File: src/rtl/bin_to_bcd_serial.sv
// Serial double-dabble binary-to-BCD converter, one input bit per clock, start/busy/done handshake.
// Optional: define BIN_TO_BCD_LEADING_ZERO_BLANK_EN to replace leading zero digits with 4'hF.

module bin_to_bcd_serial_digit (
   input  logic [3:0] d,
   input  logic       cin,
   output logic [3:0] q,
   output logic       cout
);
   logic [3:0] adj;

   always_comb begin
      adj = (d >= 4'd5) ? d + 4'd3 : d;
   end

   assign q    = {adj[2:0], cin};
   assign cout = adj[3];
endmodule

module bin_to_bcd_serial #(
   parameter int BIN_WIDTH = 16,
   parameter int DIGITS    = 5
) (
   input  logic                  clk,
   input  logic                  reset_n,
   input  logic                  start,
   input  logic [BIN_WIDTH-1:0]  bin,
   output logic                  busy,
   output logic                  done,
   output logic [4*DIGITS-1:0]   bcd,
   output logic                  overflow
);
   localparam int CW = (BIN_WIDTH > 1) ? $clog2(BIN_WIDTH) : 1;

   typedef enum logic [1:0] {IDLE, SHIFT, DONE} state_t;

   state_t                 state, state_nxt;
   logic [BIN_WIDTH-1:0]   sr;
   logic [DIGITS-1:0][3:0] scr, scr_nxt;
   logic [DIGITS:0]        carry;
   logic                   ovf_s;
   logic [CW-1:0]          cnt;
   logic                   accept;

   // Leading-zero blanking runs on the final scratch value, so a wrapped result is blanked too.
   function automatic logic [4*DIGITS-1:0] load_fmt(input logic [DIGITS-1:0][3:0] s);
      logic [DIGITS-1:0][3:0] r;
      r = s;
`ifdef BIN_TO_BCD_LEADING_ZERO_BLANK_EN
      begin
         logic lead;
         lead = 1'b1;
         for (int k = DIGITS-1; k > 0; k--) begin
            if (lead && s[k] == 4'd0) r[k] = 4'hF;
            else                      lead = 1'b0;
         end
      end
`endif
      return r;
   endfunction

   assign carry[0] = sr[BIN_WIDTH-1];

   for (genvar k = 0; k < DIGITS; k++) begin : g_dig
      bin_to_bcd_serial_digit u_dig (
         .d    (scr[k]),
         .cin  (carry[k]),
         .q    (scr_nxt[k]),
         .cout (carry[k+1])
      );
   end

   assign busy   = (state == SHIFT);
   assign accept = start && (state != SHIFT);

   always_ff @(posedge clk or negedge reset_n) begin
      if (!reset_n) state <= IDLE;
      else          state <= state_nxt;
   end

   always_comb begin
      state_nxt = state;
      unique case (state)
         IDLE:    if (start) state_nxt = SHIFT;
         SHIFT:   if (cnt == '0) state_nxt = DONE;
         DONE:    state_nxt = start ? SHIFT : IDLE;
         default: state_nxt = IDLE;
      endcase
   end

   always_ff @(posedge clk or negedge reset_n) begin
      if (!reset_n) begin
         sr       <= '0;
         scr      <= '0;
         ovf_s    <= 1'b0;
         cnt      <= '0;
         done     <= 1'b0;
         bcd      <= '0;
         overflow <= 1'b0;
      end else begin
         done <= (state == DONE);
         if (state == DONE) begin
            bcd      <= load_fmt(scr);
            overflow <= ovf_s;
         end
         if (accept) begin
            sr    <= bin;
            scr   <= '0;
            ovf_s <= 1'b0;
            cnt   <= CW'(BIN_WIDTH-1);
         end else if (state == SHIFT) begin
            sr    <= sr << 1;
            scr   <= scr_nxt;
            // A bit leaving the top digit means the value no longer fits in DIGITS digits.
            ovf_s <= ovf_s | carry[DIGITS];
            if (cnt != '0) cnt <= cnt - 1'b1;
         end
      end
   end
endmodule

File: config.mk
export PLATFORM = ihp-sg13g2
export DESIGN_NAME = bin_to_bcd_serial
export DESIGN_NICKNAME = d
export VERILOG_FILES = /design/src/rtl/bin_to_bcd_serial.sv
export SDC_FILE = /design/constraint.sdc
export NUM_CORES = 1
export LEC_CHECK = 0
export BUFFER_PORTS_ARGS = -buffer_cell sg13g2_buf_2
export CORE_ASPECT_RATIO = 0.7
export CORE_UTILIZATION = 35
export CTS_BUF_LIST = sg13g2_buf_16
export CTS_CLUSTER_DIAMETER = 30
export DETAILED_ROUTE_END_ITERATION = 12
export GPL_TIMING_DRIVEN = 0
export MAX_ROUTING_LAYER = Metal4
export PLACE_DENSITY = 0.51
export SKIP_LAST_GASP = 1
export SLEW_MARGIN = 0
export SYNTH_ARGS = -nofsm -noshare
export SYNTH_HDL_FRONTEND = slang
export SYNTH_HIERARCHICAL = 1
export SYNTH_SLANG_ARGS = --single-unit
File: constraint.sdc
create_clock -name clk -period 1.3 [get_ports clk]
set_clock_uncertainty 0.15 [all_clocks]
set_input_delay 0.195 -clock clk [delete_from_list [all_inputs] [get_ports clk]]
set_output_delay 0.195 -clock clk [all_outputs]
set_load 0.005 [all_outputs]
After elaboration in Yosys (flattened, before gate mapping)
Index checks and enable logic that the tools add are counted.
{ "word_totals": {"regBits": 65, "in_bits": 19, "out_inout_bits": 23} }
{ "op_classes": {"n_addsub": 6, "n_lt_le_gt_ge": 5, "n_eq_ne": 5, "mux": 18, "bitwise": 1, "reduce_logical": 8} }
{ "ops": {"columns": ["cell", "n"], "rows": [
  ["$mux W20", 2],
  ["$mux W16", 2],
  ["$mux W4", 8],
  ["$add A4 B2 Y4 const B", 5],
  ["$ge A4 B3 Y1 const B", 5],
  ["$pmux W2 S3", 1],
  ["$logic_not A4 Y1", 1],
  ["$mux W2", 2],
  ["$ne A2 B1 Y1 const B", 2],
  ["$reduce_and A2 Y1", 2],
  ["$reduce_bool A2 Y1", 2],
  ["$reduce_bool A4 Y1", 1],
  ["$sub A4 B1 Y4 const B", 1],
  ["$mux W1", 3],
  ["$eq A2 B1 Y1 const B", 1],
  ["$eq A2 B2 Y1 const B", 1],
  ["$logic_not A2 Y1", 1],
  ["$ne A2 B2 Y1 const B", 1],
  ["$logic_and A1 B1 Y1", 1],
  ["$or A1 B1 Y1", 1]
]} }

Logic depth before layout (Yosys ltp)
Gate-level depths: netlist of run 1.
{ "depth": {"ltp_word": 5, "mapped_depth": 5, "mapped_depth_nobuf": 4} }

Hierarchy
The synthesis of run 1 kept the hierarchy.
{ "modules_own_cells": {"columns": ["module", "instances", "cells_each", "area_each_um2"], "rows": [
  ["bin_to_bcd_serial", 1, 252, 5091.2],
  ["bin_to_bcd_serial_digit", 5, 14, 150.6]
]} }

Worst setup path after synthesis of run 1
Ideal clock, no wire load.
{ "synth_timing": {"kind": "register to register", "start": "register state[1]", "end": "register cnt[2]", "setup_time_ns": 0.119, "arrival_ns": 0.621, "required_ns": 1.031, "slack_ns": 0.410, "stages_incl_launch_ff": 6, "n_path_buf": 1, "period_less_slack_ns": 0.890, "path_cell_list": "dfrbpq_1 -> nand2b_2 -> inv_4 -> buf_8 -> o21ai_1 -> a21o_1"} }
{ "synth_via": {"elab_chain_len": 4, "word_cells_on_any_way": 7} }
{ "synth_rtl": {"columns": ["element", "line", "source"], "rows": [
  ["from (decl)", "37", "state_t state, state_nxt;"],
  ["from (signal assigned)", "78", "else state <= state_nxt;"],
  ["$ne A2 B1 Y1", "74", "assign accept = start && (state != SHIFT);"],
  ["$logic_and A1 B1 Y1", "74", null],
  ["$reduce_bool A2 Y1 (no source line)", null, null],
  ["$reduce_and A2 Y1 (no source line)", null, null],
  ["to (signal assigned)", "110", "cnt <= CW'(BIN_WIDTH-1);"],
  ["to (signal assigned)", "116", "if (cnt != '0) cnt <= cnt - 1'b1;"],
  ["to (decl)", "42", "logic [CW-1:0] cnt;"]
]} }
Parallel ways exist; a longest one is shown, timed or not.
A chain may end at the register's enable or synchronous reset.

Worst setup path in the final report of run 1
{ "layout_timing": {"start": "register state[1]", "end": "output port busy"} }
{ "layout_via": {"elab_chain_len": 1} }
{ "layout_rtl": {"columns": ["element", "line", "source"], "rows": [
  ["$eq A2 B1 Y1", "73", "assign busy = (state == SHIFT);"],
  ["to (decl)", "28", "output logic busy,"]
]} }
No other way between the ends.

==> reports/summary.txt, run 1 <==
Core Util, Final: 0.446
final setup TNS: 0 ns
syn avg cell area: 18.1 µm²
wire per inst: 25.9 µm
synthesized area: 5840 µm²
Setup CP Type: reg -> out
CP Max Fanout: 8
Cells after Synth: 322
ys flop type: dfrbpq_1
Int Pwr: 0.00683 W
worst slew pin tran: 0.234 ns
Tapcell Cnt: 0
dpl hpwl: 8.12 mm
Sw Pwr: 0.00210 W
GR Overflow Total: 0
Metal3 WL: 5.47 mm
Reg2Reg Capture Point: sr[15]
Yosys cell types: 25
setup ws final: 0.0727 ns
fmax: 0.815 GHz
final hold vios: 0
CP cell instances: nand2b_2 > inv_4 > buf_8 > buf_8 > buf_8 > buf_2
Skew-Pair Late Insertion Delay: 0.22 ns
core area: 16300 µm²
final count of negative-setup-slack endpoints: 0
Switching Share: 0.235
Die Height: 143 µm
Non-Filler Instances: 422
Top delay family on crit path: buffers and inverters
antenna viol nets, final: 0
Synth Net Count: 341
worst endpoint required time: 0.95 ns
fill count: 983
CTS root buf: buf_16
Diodes inserted: 0
FP Rows: 28
Warnings, synthesis: 8
Seq/Total Area, Yosys: 0.545
Initial Util: 0.358
Final nets: 428
DP Worst Slack: -0.161 ns
max-fanout violation count: 1
IO Pins: 42
status: finished, violations left
Comb pwr share: 0.227
IO buf count: 40
P per Cell Area: 1230 nW/µm²
cell leakage power: 613 nW
# clock sinks: 65
clock slew at reported path FFs: 0.02 ns
DRT Metal2 WL: 5.36 mm
Placed Area: 6400 µm²
top cell type's share of synthesized area: 0.545
initial antenna violation count: 0
GPL Wtd Cong: 0.605
slowest stage cell on the critical path: dfrbpq_1
Slew headroom: 0.907
router iterations before antenna repair: 4
RSZ-0062 raised after global routing: false
max incr delay on CP: 0.18 ns
fin crit share: 0.944
Final Max Slew Viols: 0
reg2reg start: state[1]
critical hold path startpoint: bin[0]
CP arrival: 0.88 ns
first-pass GRT wire length: 17.6 mm
failing checks: max-fanout violations
Seq cells post-synth: 65
vias in the first global route: 2657
Die Area: 27100 µm²
die span in x: 189 µm
design area: 7280 µm²
gr usage total: 0.0816
htree depth: 4
Layout area overhead: 24.6%
Via Count: 2421
most frequent CP cell: buf_8
DRC errors left: 0
Worst R2R Setup Slack: 0.12 ns
CTS tree: built
Critical Path Source Type: flop
most common cell after layout, fill and taps aside: dfrbpq_1
end of the worst hold path: sr[0]
Synth area leaders: dfrbpq_1, mux2_1, o21ai_1
Routed WL: 10.9 mm
Period minus WS final: 1.23 ns
Tightest Hold Check Type: in -> reg
clock network power share: 0.299
cell taking the most area after synthesis: dfrbpq_1
initial DRC count: 136
Cells after DPL: 389
via-per-instance ratio: 5.74
most frequent cells in the layout: dfrbpq_1, buf_2, o21ai_1
Seq pwr share: 0.473
Register-to-Register Path Depth: 7
max-cap viol count: 0
CTS Buf Count: 17
share of layout cells above drive strength 1: 0.201
Metal4 routed WL: 94 µm
largest net degree at the start of global routing: 17
crit path capture type: output pin
CP bufs+invs: 5
clk buf depth: 2
hold depth: 3
VDD IR-drop max: 15.0 mV
routing by layer:
layer / part of all wire / global-route usage
Metal2: 0.49 / 0.134
Metal3: 0.50 / 0.103
Metal4: 0.0086 / 0
Metal5: 0 / -
metrics by stage:
| step | total power (W) | hold slack (ns) |
|---|---|---|
| floorplan | 0.00559 | 0.110 |
| CTS | 0.00902 | 0.00283 |
| global placement | 0.00614 | 0.116 |
| global route | 0.00940 | 0.0111 |
| finish | 0.00893 | 0.0130 |
| detailed placement | 0.00628 | 0.124 |
worst reg2reg max path: cells and delay by family, from the launching register on:
| family | cells | stage delay, ns |
|---|---|---|
| flops | 1 | 0.18 |
| simple gates | 1 | 0.13 |
| compound gates | 1 | 0.12 |
| buf+inv | 5 | 0.47 |
power groups by stage:
stage               Combinational, W  Sequential (W)  Clock [W]
floorplan                    0.00147         0.00412          0
global placement             0.00191         0.00423          0
detailed placement           0.00202         0.00426          0
CTS                          0.00206         0.00424    0.00272
global route                 0.00226         0.00432    0.00281
finish                       0.00203         0.00423    0.00267
worst max-delay path by stage:
| stage | startpoint | to | slack [ns] | depth (start not counted) |
|---|---|---|---|---|
| after floorplan | state[1] | cnt[2] | 0.41 | 5 |
| after global placement | reset_n | bcd[8] | -0.17 | 1 |
| after detailed placement | state[1] | scr[1] | -0.16 | 7 |
| after CTS | state[1] | busy | 0.05 | 6 |
| after global routing | state[1] | busy | 0.01 | 6 |
| final | state[1] | busy | 0.07 | 6 |
final cells by class:
class                      instances  area, µm²  share of cell area
buffer                            21        245              0.0336
inverter                           9       54.4             0.00748
multi-input combinational        227       2360               0.324
clock buffer                      17        771               0.106
clock inverter                    15       81.6              0.0112
timing repair buffer              68        582              0.0800
sequential                        65       3180               0.437
kinds of logic after synthesis:
family,synth area share
compound gates,0.123
xor+xnor,0.0124
buf+inv,0.0512
flops,0.545
mux,0.101
simple gates,0.167
registers in the layout, summed over array words and instances, names as in the netlist:
register	count
done	1
scr	20
overflow	1
bcd	20
cnt	4
state	2
sr	16
ovf_s	1
cell usage after synthesis (6+ instances only):
master and number:
o21ai_1 44, nand2_1 37, buf_2 7, dfrbpq_1 65, nor2b_1 25, nor2_1 13
a21o_1 6, inv_1 8, mux2_1 27, buf_1 8, a21oi_1 21, nand2b_1 26
what timing repair did:
| item | 4_1_cts | 5_1_grt |
|---|---|---|
| setup buffers | 1 | 0 |
| resized for setup | 3 | 0 |
| setup endpoints to repair | 25 | 0 |
| hold buffers | 0 | 0 |
Note: power is estimated with default switching activity, not from simulation.
==> inputs of run 2 (changes only) <==
PLACE_DENSITY = 0.53   (was 0.51)
clock period = 1 ns   (was 1.3 ns; I/O delays follow)
==> run 2 against run 1 <==
Non-clock buffer count increased by 21. Highest routed layer unchanged. First-iteration DRC count decreased by 27%. Flip-flop and latch count unchanged. Design area increased by 8.5%. Largest power group unchanged. The flow finishes with violations (max-fanout violations, negative setup slack). Sequential power increased by 30%. Clock power increased by 30%. Critical path type unchanged. Core utilization increased by 3.8 points.
==> reports/summary.txt, run 2 (same netlist as run 1, synthesis figures left out) <==
status: finished, violations left (unchanged)
failing checks: max-fanout violations, negative setup slack (was max-fanout violations)
CTS tree: built (unchanged)
DRC errors left: 0 (unchanged)
GR Overflow Total: 0 (unchanged)
setup ws final: -0.0532 ns (was 0.0727 ns)
largest net degree at the start of global routing: 17 (unchanged)
Die Area: 27100 µm² (unchanged)
clk buf depth: 2 (unchanged)
Tapcell Cnt: 0 (unchanged)
CTS Buf Count: 17 (unchanged)
initial antenna violation count: 0 (unchanged)
share of layout cells above drive strength 1: 0.239 (was 0.201)
Core Util, Final: 0.485 (was 0.446)
initial DRC count: 99 (was 136)
RSZ-0062 raised after global routing: true (was false)
final count of negative-setup-slack endpoints: 2 (was 0)
first-pass GRT wire length: 17.5 mm (was 17.6 mm)
IO Pins: 42 (unchanged)
dpl hpwl: 7.78 mm (was 8.12 mm)
via-per-instance ratio: 5.62 (was 5.74)
Period minus WS final: 1.05 ns
CTS root buf: buf_16 (unchanged)
Layout area overhead: 35.2% (was 24.6%)
Tightest Hold Check Type: in -> reg (unchanged)
fmax: 0.949 GHz
FP Rows: 28 (unchanged)
Top Registers: bcd x20, scr x20, sr x16 (unchanged)
# clock sinks: 65 (unchanged)
Critical Path Source Type: flop (unchanged)
clock slew at reported path FFs: 0.02 ns (about the same)
Diodes inserted: 0 (unchanged)
CP Max Fanout: 4 (was 8)
VDD IR-drop max: 19.9 mV (was 15.0 mV)
final setup TNS: -0.104 ns (was 0 ns)
core area: 16300 µm² (unchanged)
Final Max Slew Viols: 0 (unchanged)
Final nets: 449 (was 428)
max-cap viol count: 0 (unchanged)
Initial Util: 0.358 (unchanged)
Setup CP Type: reg -> out (unchanged)
worst slew pin tran: 0.247 ns (was 0.234 ns)
worst endpoint required time: 0.70 ns (was 0.95 ns)
final hold vios: 0 (unchanged)
Via Count: 2491 (was 2421)
gr usage total: 0.0801 (was 0.0816)
Die Height: 143 µm (unchanged)
antenna viol nets, final: 0 (unchanged)
P per Cell Area: 1550 nW/µm² (was 1230 nW/µm²)
Slew headroom: 0.901 (was 0.907)
cell leakage power: 587 nW (was 613 nW)
IO buf count: 40 (unchanged)
crit path capture type: output pin (unchanged)
vias in the first global route: 2711 (was 2657)
max-fanout violation count: 1 (unchanged)
die span in x: 189 µm (unchanged)
Routed WL: 10.9 mm (about the same)
fin crit share: 1.05
Skew-Pair Late Insertion Delay: 0.21 ns (was 0.22 ns)
CP arrival: 0.75 ns (was 0.88 ns)
most frequent cells in the layout: dfrbpq_1, buf_2, o21ai_1 (unchanged)
GPL Wtd Cong: 0.614 (was 0.605)
htree depth: 4 (unchanged)
most common cell after layout, fill and taps aside: dfrbpq_1 (unchanged)
wire per inst: 24.6 µm (was 25.9 µm)
router iterations before antenna repair: 4 (unchanged)
[run 2: cell types whose count changed in the layout (fill, tap and decap cells not counted)]
cell / change
dfrbpq_2: +4
dfrbpq_1: -4
dlygate4sd3_1: +14
buf_1: -10
buf_16: +6
buf_2: +5
buf_8: +6
[run 2: timing repair]
action	CTS	global route
setup buffers	7	4
pin swaps	1	7
endpoints found under the setup margin	70	49
endpoints found under the hold margin	14	0
resized for setup	27	25
hold buffers	14	0
[run 2: final cells by class]
type | instances | area, µm²
Buffer | 20 | 367
Clock buffer | 17 | 771
Clock inverter | 15 | 81.6
Fill cell | 961 | 8410
Inverter | 9 | 54.4
Multi-Input combinational cell | 227 | 2360
Sequential cell | 65 | 3190
Timing Repair Buffer | 90 | 1080
[run 2: where the power goes]
group / total [W] / internal, W / switching (W)
clock network: 0.00348 / 0.00249 / 0.000983
registers: 0.00549 / 0.00490 / 0.000590
logic: 0.00328 / 0.00205 / 0.00123
[run 2: critical path, cell delays in order (launching register included)]
cell and delay, ns:
dfrbpq_2 0.18, nand2b_2 0.12, inv_4 0.05, buf_16 0.07
buf_16 0.06, buf_8 0.06
[run 2: layer usage]
layer | wire (µm) | global-route usage
Metal2 | 5480 | 0.131
Metal3 | 5360 | 0.101
Metal4 | 78 | 0
Metal5 | 0 | -
[run 2: worst paths after layout]
check                      cells after the start  slack, ns      from       end
min                                            3       0.02    bin[9]     sr[9]
max                                            5      -0.05  state[1]      busy
min in group asynchronous                      2       0.12   reset_n  state[0]
max reg2reg                                    7      -0.05  state[1]    cnt[2]
max in group asynchronous                      4       0.08   reset_n    scr[2]
min reg2reg                                    2       0.13     sr[6]     sr[7]
[run 2: through the flow]
stage                     instances  hold slack (ns)  setup slack [ns]  instance area, µm²  total power, W
after floorplan                 322           0.0970             0.110                5840         0.00727
after global placement          362            0.120            -0.415                6210         0.00799
after detailed placement        389            0.118            -0.447                6400         0.00812
after CTS                       442       0.00000844            -0.119                7700          0.0120
after global routing            443           0.0329           -0.0873                7900          0.0129
final                           443           0.0162           -0.0532                7900          0.0123
